==> config.mk <==
export PLATFORM = ihp-sg13g2
export DESIGN_NAME = ibuffer_warp_replay_q
export DESIGN_NICKNAME = d
export VERILOG_FILES = /design/src/rtl/ibuffer_warp_replay_q.sv
export SDC_FILE = /design/constraint.sdc
export NUM_CORES = 1
export LEC_CHECK = 0
export BUFFER_PORTS_ARGS = -buffer_cell sg13g2_buf_2
export CORE_MARGIN = 17
export CORE_UTILIZATION = 53
export DETAILED_ROUTE_END_ITERATION = 12
export PLACE_DENSITY = 0.8
export SLEW_MARGIN = 40
export SYNTH_ARGS = -nofsm -noshare
export SYNTH_HDL_FRONTEND = slang
export SYNTH_SLANG_ARGS = --single-unit
==> constraint.sdc <==
create_clock -name clk -period 2 [get_ports clk]
set_input_delay 0.1 -clock clk [delete_from_list [all_inputs] [get_ports clk]]
set_output_delay 0.1 -clock clk [all_outputs]
set_load 0.03 [all_outputs]
==> src/rtl/ibuffer_warp_replay_q.sv <==
// Per-warp instruction buffer: DEPTH-entry circular queue with in-order issue and LW/SW replay tracking.
// Optional IBUF_FLUSH_EN adds a flush input that discards every entry not yet issued.
module ibuffer_warp_replay_q #(
    parameter int unsigned NUM_THREADS = 8,
    parameter int unsigned DEPTH       = 4,
    parameter int unsigned PAYLOAD_W   = 96,
    parameter int unsigned SCBID_W     = 2
) (
    input  logic                   clk,
    input  logic                   rst,
`ifdef IBUF_FLUSH_EN
    input  logic                   flush,
`endif
    input  logic [1:0]             if_inflight,
    output logic                   req_if,
    input  logic                   enq_valid,
    input  logic                   enq_drop,
    input  logic [PAYLOAD_W-1:0]   enq_payload,
    input  logic [NUM_THREADS-1:0] enq_am,
    input  logic                   enq_mem,
    input  logic                   enq_exit,
    input  logic                   enq_dst_valid,
    output logic                   iss_req,
    input  logic                   iss_grt,
    output logic                   iss_is_replay,
    output logic [PAYLOAD_W-1:0]   iss_payload,
    output logic [NUM_THREADS-1:0] iss_am,
    output logic [SCBID_W-1:0]     iss_scbid,
    input  logic                   oc_full,
    input  logic                   alloc_stall,
    input  logic                   scb_full,
    input  logic                   scb_dependent,
    input  logic                   scb_empty,
    input  logic [SCBID_W-1:0]     scb_id_in,
    output logic                   scb_alloc,
    output logic                   scb_replayable,
    output logic                   scb_dst_valid,
    output logic                   rpl_done,
    output logic [SCBID_W-1:0]     rpl_done_scbid,
    input  logic                   posfb_valid,
    input  logic [NUM_THREADS-1:0] posfb_mask,
    input  logic                   zerofb_valid,
    output logic                   exit_req,
    input  logic                   exit_grt,
    output logic                   ovf_err
);

    localparam int unsigned AW = $clog2(DEPTH);
    localparam int unsigned PW = AW + 1;
    localparam int unsigned CW = PW + 2;

    logic [PW-1:0]          wp_q, rp_q, irp_q;
    logic [PW-1:0]          wp_d, rp_d, irp_d;
    logic [PW-1:0]          rp_next, occ, flush_span;
    logic [AW-1:0]          wi, ri, ii, si;
    logic [DEPTH-1:0]       valid_q, valid_d, replay_q, replay_d;
    logic [DEPTH-1:0]       exit_q, mem_q, dst_q, flush_clr;
    logic [PAYLOAD_W-1:0]   payload_q [DEPTH];
    logic [NUM_THREADS-1:0] pam_q     [DEPTH];
    logic [SCBID_W-1:0]     scbid_q   [DEPTH];
    logic [NUM_THREADS-1:0] pam_next;
    logic [CW-1:0]          fetch_sum;
    logic                   ovf_q, ovf_d;
    logic                   full, enq_try, enq, do_flush;
    logic                   has_rp, rp_valid, issued_pending, fb_live, fb_apply;
    logic                   retire, rpl_set, norm_ok, sel_replay, req_raw;
    logic                   exit_take, grant, norm_grant, rpl_grant;

`ifdef IBUF_FLUSH_EN
    assign do_flush = flush;
`else
    assign do_flush = 1'b0;
`endif

    assign wi  = wp_q[AW-1:0];
    assign ri  = rp_q[AW-1:0];
    assign ii  = irp_q[AW-1:0];
    assign occ = wp_q - irp_q;

    assign full    = (occ == PW'(DEPTH));
    assign enq_try = enq_valid & ~enq_drop;
    assign enq     = enq_try & ~full & ~do_flush;

    assign fetch_sum = CW'(occ) + CW'(if_inflight) + CW'(enq_valid);
    assign req_if    = (fetch_sum < CW'(DEPTH));

    // RP == WP means nothing is left to issue, even though entry[RP] may alias a pending IRP entry.
    assign has_rp   = (rp_q != wp_q);
    assign rp_valid = has_rp & valid_q[ri];

    // MEM feedback only belongs to an entry at IRP that has already been issued.
    assign issued_pending = (rp_q != irp_q);
    assign fb_live        = issued_pending & valid_q[ii];
    assign fb_apply       = posfb_valid & fb_live;
    assign pam_next       = fb_apply ? (pam_q[ii] & ~posfb_mask) : pam_q[ii];
    assign retire         = fb_live & (pam_next == '0);
    assign rpl_set        = fb_live & (zerofb_valid | (posfb_valid & (pam_next != '0)));

    assign norm_ok = rp_valid & ~exit_q[ri] & ~scb_full & ~scb_dependent & ~oc_full & ~alloc_stall;

    // Replay from IRP has priority; a younger mem op may not pass a pending replay.
    always_comb begin
        sel_replay = 1'b0;
        req_raw    = 1'b0;
        if (!fb_live) begin
            req_raw = norm_ok;
        end else if (replay_q[ii] | zerofb_valid | (posfb_valid & (pam_next != '0))) begin
            sel_replay = 1'b1;
            req_raw    = ~oc_full;
        end else if (rp_valid & ~replay_q[ri]) begin
            req_raw = norm_ok;
        end
    end

    assign exit_req   = rp_valid & exit_q[ri] & scb_empty;
    assign exit_take  = exit_req & exit_grt;
    assign iss_req    = req_raw & ~exit_take;
    assign grant      = iss_req & iss_grt;
    assign norm_grant = grant & ~sel_replay;
    assign rpl_grant  = grant & sel_replay;
    assign rp_next    = rp_q + PW'(norm_grant | exit_take);

    assign si             = sel_replay ? ii : ri;
    assign iss_is_replay  = sel_replay;
    assign iss_payload    = payload_q[si];
    assign iss_am         = pam_q[si];
    assign iss_scbid      = scbid_q[si];
    assign scb_alloc      = norm_grant;
    assign scb_replayable = mem_q[ri];
    assign scb_dst_valid  = dst_q[ri];
    assign rpl_done       = retire;
    assign rpl_done_scbid = scbid_q[ii];
    assign ovf_err        = ovf_q;

    // Entries in [RP_next, WP) are the unissued ones a flush discards.
    assign flush_span = wp_q - rp_next;
    always_comb begin
        flush_clr = '0;
        for (int unsigned i = 0; i < DEPTH; i++) begin
            flush_clr[i] = (PW'(AW'(AW'(i) - rp_next[AW-1:0])) < flush_span);
        end
    end

    // Next-state for pointers, valid/replay bits and the overflow flag.
    always_comb begin
        valid_d  = valid_q;
        replay_d = replay_q;
        if (enq) begin
            valid_d[wi]  = 1'b1;
            replay_d[wi] = enq_mem;
        end
        if (norm_grant) begin
            replay_d[ri] = 1'b0;
            if (!mem_q[ri]) begin
                valid_d[ri] = 1'b0;
            end
        end
        if (exit_take) begin
            valid_d[ri] = 1'b0;
        end
        if (rpl_grant) begin
            replay_d[ii] = 1'b0;
        end
        if (rpl_set) begin
            replay_d[ii] = 1'b1;
        end
        if (retire) begin
            valid_d[ii]  = 1'b0;
            replay_d[ii] = 1'b0;
        end
        if (do_flush) begin
            valid_d = valid_d & ~flush_clr;
        end
        wp_d  = do_flush ? rp_next : (wp_q + PW'(enq));
        rp_d  = rp_next;
        irp_d = valid_d[ii] ? irp_q : rp_next;
        ovf_d = ovf_q | (enq_try & full & ~do_flush);
    end

    always_ff @(posedge clk) begin
        if (rst) begin
            wp_q     <= '0;
            rp_q     <= '0;
            irp_q    <= '0;
            valid_q  <= '0;
            replay_q <= '0;
            ovf_q    <= 1'b0;
        end else begin
            wp_q     <= wp_d;
            rp_q     <= rp_d;
            irp_q    <= irp_d;
            valid_q  <= valid_d;
            replay_q <= replay_d;
            ovf_q    <= ovf_d;
        end
    end

    // Entry payload storage; meaningful only while the matching valid bit is set.
    always_ff @(posedge clk) begin
        if (enq) begin
            payload_q[wi] <= enq_payload;
            pam_q[wi]     <= enq_am;
            exit_q[wi]    <= enq_exit;
            mem_q[wi]     <= enq_mem;
            dst_q[wi]     <= enq_dst_valid;
        end
        if (fb_apply) begin
            pam_q[ii] <= pam_next;
        end
        if (norm_grant) begin
            scbid_q[ri] <= scb_id_in;
        end
    end

endmodule
* Word level (Yosys, flattened, before mapping)
Memory sizes are Yosys's and may differ from the RTL's. A register that Yosys moved wholly into a read port is not among the register bits.
Index checks and enable logic that the tools add are counted.
** Cells by class
- Equality and inequality tests :: 3
- Bitwise operators :: 49
- Mux-type cells :: 53
- Reductions and logical operators :: 5
- Add/sub/neg operators :: 5
- Magnitude comparators :: 7
** Operators by type and width (number)
- $mux 4 :: 10
- $and 4x4->4 :: 6
- $and 1x1->1 :: 22
- $mux 1 :: 22
- $bmux 1 s2 :: 8
- $bwmux 4 :: 4
- $mux 2 :: 5
- $not 1->1 :: 10
- $lt 2x3->1 const B :: 3
- $and 8x8->8 :: 1
- $logic_not 8->1 :: 1
- $mux 8 :: 1
- $not 4->4 :: 2
- $not 8->8 :: 1
- $or 4x4->4 :: 2
- $reduce_bool 8->1 :: 1
- $add 3x1->3 :: 2
- $demux 1 s2 :: 3
- $ge 2x1->1 const B :: 3
- $ne 3x3->1 :: 2
- $add 4x1->5 :: 1
- $lt 5x3->1 const B :: 1
- $or 1x1->1 :: 5
- $add 3x2->4 :: 1
- other kinds (3) :: 5
** Storage, ports and cells
- Input bits :: 132
- Logic and storage cells :: 134
- Register bits after elaboration :: 30
- Memories :: 3
- RAM bits :: 424
- Output and inout bits :: 117
** Memories
- payload_q :: words 4, bits a word 96, read ports 1, clocked after Yosys merged registers in 0, wr ports 1, RTL line 58 : logic [PAYLOAD_W-1:0] payload_q [DEPTH];
- pam_q :: words 4, bits a word 8, read ports 2, clocked after Yosys merged registers in 1, wr ports 2, RTL line 59 : logic [NUM_THREADS-1:0] pam_q [DEPTH];
- scbid_q :: words 4, bits a word 2, read ports 2, clocked after Yosys merged registers in 1, wr ports 1, RTL line 60 : logic [SCBID_W-1:0] scbid_q [DEPTH];

* Longest topological paths before layout
- Depth in word-level cells :: 23
- Mapped depth :: 17
- Mapped depth without buffers :: 9

* Least setup slack after synthesis
No wires, ideal clock.
- Path type :: register to output
- Start :: reg irp_q[0]
- End :: out iss_payload[55]
- Setup slack :: -0.121 ns
- Data required time :: 1.900 ns
- Stages on the path, launching flop included :: 17
- Path buffers :: 8
- Arrival :: 2.021 ns
- Cell sequence :: dfrbpq_1 > buf_8 > xor2_1 > nand3b_1 > buf_2 > buf_8 > nand4_1 > a22oi_1 > and4_1 > buf_8 > o21ai_1 > buf_4 > o21ai_1 > buf_8 > buf_16 > buf_16 > mux4_1
** Between the ends
- Cells in the longest elaborated chain, start to end :: 12
- Elaborated cells between the ends (all ways) :: 16
- Those cells by class :: eq/ne: 1; mux: 8; bitwise: 5; reduce/logical: 1; memory: 1
** RTL lines
- from (decl) :: RTL line 52 : logic [PW-1:0] wp_q, rp_q, irp_q;
- from (signal assigned) :: RTL line 191 : irp_q <= irp_d;
- $bmux 1 s2 :: RTL line 93 : assign fb_live = issued_pending & valid_q[ii];
- $mux 1 (implied by the code) :: RTL line 93
- $and 1x1->1 :: RTL line 93
- $and 1x1->1 :: RTL line 94 : assign fb_apply = posfb_valid & fb_live;
- $mux 8 :: RTL line 95 : assign pam_next = fb_apply ? (pam_q[ii] & ~posfb_mask) : pam_q[ii];
- $reduce_bool 8->1 :: RTL line 107 : end else if (replay_q[ii] | zerofb_valid | (posfb_valid & (pam_next != '0))) begin
- $and 1x1->1 :: RTL line 107
- $or 1x1->1 :: RTL line 107
- $mux 1 :: RTL line 107
- $mux 1 (*) :: RTL line 105 : if (!fb_live) begin
- named net iss_is_replay :: RTL line 25 : output logic iss_is_replay,
- $mux 2 (*) :: RTL line 123 : assign si = sel_replay ? ii : ri;
- $mem_v2 4x96 (*)
- to (decl) :: RTL line 26 : output logic [PAYLOAD_W-1:0] iss_payload,
Mark *: on every way through the listed nets, which the timed path passes. The rest lies on a longest branch. The select of a mux whose other input is x is not followed.

* Worst setup path in the final report
- Start :: reg irp_q[0]
- End :: out iss_payload[22]
** Between the ends
- Cells in the longest elaborated chain, start to end :: 12
- Elaborated cells between the ends (all ways) :: 16
- Those cells by class :: eq/ne: 1; mux: 8; bitwise: 5; reduce/logical: 1; memory: 1
** RTL lines (RTL line)
- $bmux 1 s2 :: 93
- $mux 1 (implied by the code) :: 93
- $and 1x1->1 :: 93
- $and 1x1->1 :: 94
- $mux 8 :: 95
- $reduce_bool 8->1 :: 107
- $and 1x1->1 :: 107
- $or 1x1->1 :: 107
- $mux 1 :: 107
- $mux 1 :: 105
- $mux 2 (*) :: 123
- $mem_v2 4x96 (*)
Mark *: on every way between the ends. The rest lies on a longest branch, timed or not. The select of a mux whose other input is x is not followed.

==> metrics.log <==
INFO  metric outcome = complete, but fails checks
INFO  metric violations_in_the_final_reports = fanout limit, setup timing
INFO  metric report.final.slew_viol_count = 0
INFO  metric worstPathArrival = 2.67 ns
INFO  metric worst_skew_pair.late_latency = 0.40 ns
INFO  metric core_region_area = 72500 sq um
INFO  metric count_of_unique_library_cells_instantiated_by_yosys = 33
INFO  metric hold_viol_final = 0
INFO  metric cts_htree_levels = 4
INFO  metric kind_of_cell_with_the_highest_combined_delay_on_the_critical_path = buffers and inverters
INFO  metric grt_remaining_overflow = 0
INFO  metric path_max_fanout = 8
INFO  metric dpl-instance-area = 45700 sq um
INFO  metric cts_clock_pin_slew_for_the_worst_setup_and_hold_paths = 0.02 ns
INFO  metric remaining_drc_errors = 0
INFO  metric tap_cells = 0
INFO  metric ys_seq_elements = 456
INFO  metric drtIter0Drc = 1098
INFO  metric die_outline_height = 305 microns
INFO  metric worst_setup_start_kind = register
INFO  metric area_of_the_multi_input_gates = 15100 sq um
INFO  metric total_power = 28.1 mW
INFO  metric dp_hpwl = 56800 microns
INFO  metric final_antenna_net_count = 0
INFO  metric detail_route.vias_per_cell = 6.11
INFO  metric wl = 87800 microns
INFO  metric drv_fanout = 1
INFO  metric postSynthCellCount = 1405
INFO  metric placement_rows = 71
INFO  metric fp.dieArea = 92800 sq um
INFO  metric worst_setup_end_kind = primary output
INFO  metric finalInstanceArea = 54900 sq um
INFO  metric power.density = 511 nW/um^2
INFO  metric design.final.nets = 2627
INFO  metric yosys.area.top_type = dfrbpq_1
INFO  metric maxSlewHeadroom = 0.870
INFO  metric ir_drop = 10800 uV
INFO  metric first_global_vias = 16200
INFO  metric start_util = 0.536
INFO  metric layout.area.seq = 22300 sq um
INFO  metric clock-sinks = 456
INFO  metric clock_skews = 0.00849 ns
INFO  metric dp_slack = -0.309 ns
INFO  metric drive_gt1_frac = 0.213
INFO  metric post-place-cells = 2226
INFO  metric root_buffer = buf_8
INFO  metric synth_area = 38800 sq um
INFO  metric largest_net_degree_at_the_start_of_global_routing = 17
INFO  metric finalCritPeriodShare = 1.38
INFO  metric io_pins = 249
INFO  metric min-delay-path-class = in -> reg
INFO  metric cts.path.max_buffers = 3
INFO  metric tritoncts = done
INFO  metric synth_area_leaders = dfrbpq_1, mux2_1, mux4_1
INFO  metric gr-usage-all-layers = 0.116
INFO  metric globalplace.congestion = 0.544
INFO  metric grt_pass1_wl = 126000 microns
INFO  metric worst_path_largest_cell_delay = 0.24 ns
INFO  metric fin_ws = -0.766 ns
INFO  metric antennaDiodeCount = 0
INFO  metric worst_ep_required_time = 1.90 ns
INFO  metric timing.critical_path.buf_inv = 8
INFO  metric final_report_setup_violation_count = 128
INFO  metric first_pass_iters = 5
INFO  metric cellLeakagePower = 1720 nW
INFO  metric critical_path.slowest_cell = mux4_1
INFO  metric synth.yosys.seq_area_share = 0.575
INFO  metric detailroute.via_count = 15300
INFO  metric rsz0062_at_grt = yes
INFO  metric timing.setup.critical_path_class = reg -> out
INFO  metric max_freq = 362 MHz
INFO  metric final-instance-count-excl-fill = 2500
INFO  metric worst_slew_pin_slew = 0.325 ns
INFO  metric syn-mean-instance-area = 27.6 sq um
INFO  metric cap_viol_max_count = 0
INFO  metric antenna_found_initial = 0
INFO  metric yosysWarningCount = 1
INFO  metric final.fill_count = 2384
INFO  metric critical_path.most_common_cell = buf_2
INFO  metric predominant_post_synthesis_flop_cell = dfrbpq_1
INFO  metric cts_inserted_buffers = 74
INFO  metric timing.final.crit_period = 2.77 ns
INFO  metric syn_to_final_growth = 41.4%
INFO  metric floorplan.die.width = 305 microns
INFO  metric routed_wire_length_per_instance = 35.1 microns
INFO  metric synth_top_area_frac = 0.575
INFO  metric cell_by_cell_trace_of_the_critical_path = buf_2, mux4_1, buf_8, nand4_1, a22oi_1, and4_1, o21ai_1, buf_2, nand2_2, o21ai_1, buf_2, buf_16, buf_16, buf_4, mux4_1, buf_4
INFO  metric io_buffers = 248
[area by class of cell]
class | count | share of cell area
Inverter | 14 | 0.00139
Clock buffer | 81 | 0.0665
Timing Repair Buffer | 677 | 0.189
Tie cell | 456 | 0.0603
Sequential cell | 456 | 0.407
Multi-Input combinational cell | 816 | 0.276
[worst min-delay path, stage by stage]
cell      delay [ns]
buf_2           0.07
nand2b_1        0.09
inv_1           0.05
a21oi_1         0.08
nor2_1          0.03
[repair_timing]
item / CTS / global route
resized for setup: 242 / 142
gates cloned: 0 / 0
endpoints found under the hold margin: 433 / 0
pin swaps: 24 / 28
setup endpoints to repair: 210 / 407
setup buffers: 89 / 45
hold buffers: 110 / 0
[flip-flops by register name (all words and copies together) (netlist names), 4 cells and up, named ones only]
name / flops
payload_q: 384
pam_q: 32
scbid_q: 8
dst_q: 4
exit_q: 4
mem_q: 4
replay_q: 4
valid_q: 4
[metrics by stage]
step                utilization  hold slack, ns  setup TNS, ns
floorplan                     -           0.229          -7.68
global placement          0.630           0.278         -19.24
detailed placement        0.630           0.278         -29.76
CTS                       0.741          0.0162         -63.45
global route              0.757          0.0683         -96.89
finish                    0.757          0.0573         -78.73
[cell families after synthesis]
family          synth area share
flops                      0.575
buf+inv                   0.0377
xor+xnor                 0.00448
compound gates            0.0222
simple gates              0.0341
other cells             0.000187
mux                        0.326
[cell usage in the layout, fill, tap and decap left out, types with 5 or more instances in the layout]
master	instances
a21oi_1	14
a221oi_1	7
a22oi_1	12
and2_1	7
buf_1	146
buf_16	116
buf_2	198
buf_4	34
buf_8	154
dfrbpq_1	451
dfrbpq_2	5
dlygate4sd3_1	110
inv_1	14
mux2_1	439
mux4_1	123
nand2_1	58
nand2_2	5
nand3_1	10
nand4_1	11
nor2_1	19
nor2b_1	8
o21ai_1	50
tiehi	456
xnor2_1	9
[cells in the mapped netlist (11+ instances only)]
cell type	number
inv_1	14
buf_4	12
a22oi_1	12
o21ai_1	50
buf_1	49
a21oi_1	18
nor2_1	22
mux2_1	440
nand2_1	63
mux4_1	123
buf_2	41
dfrbpq_1	456
buf_8	11
nand4_1	11
[path summary, 6_finish.rpt]
check                                from         endpoint  slack [ns]  cells past startpoint
worst max-delay path             irp_q[0]  iss_payload[22]       -0.77                     16
worst min-delay path            enq_valid          ovf_err        0.06                      5
worst max register to register    rp_q[1]         register       -0.24                     14
worst min register to register    ovf_err          ovf_err        0.28                      2
[per-layer routing]
metal | up-vias | wire length (microns) | GRT usage
Metal1 | 7443 | - | -
Metal2 | 7325 | 49100 | 0.301
Metal3 | 511 | 35100 | 0.173
Metal4 | 2 | 3580 | 0.00261
Metal5 | - | 8 | 0
[where the power goes]
group | switching [mW] | internal (mW)
Sequential | 0.740 | 14.7
Clock | 2.89 | 5.84
Combinational | 1.59 | 2.32
Total | 5.21 | 22.8
No activity file was read; power rests on OpenSTA's default activity.
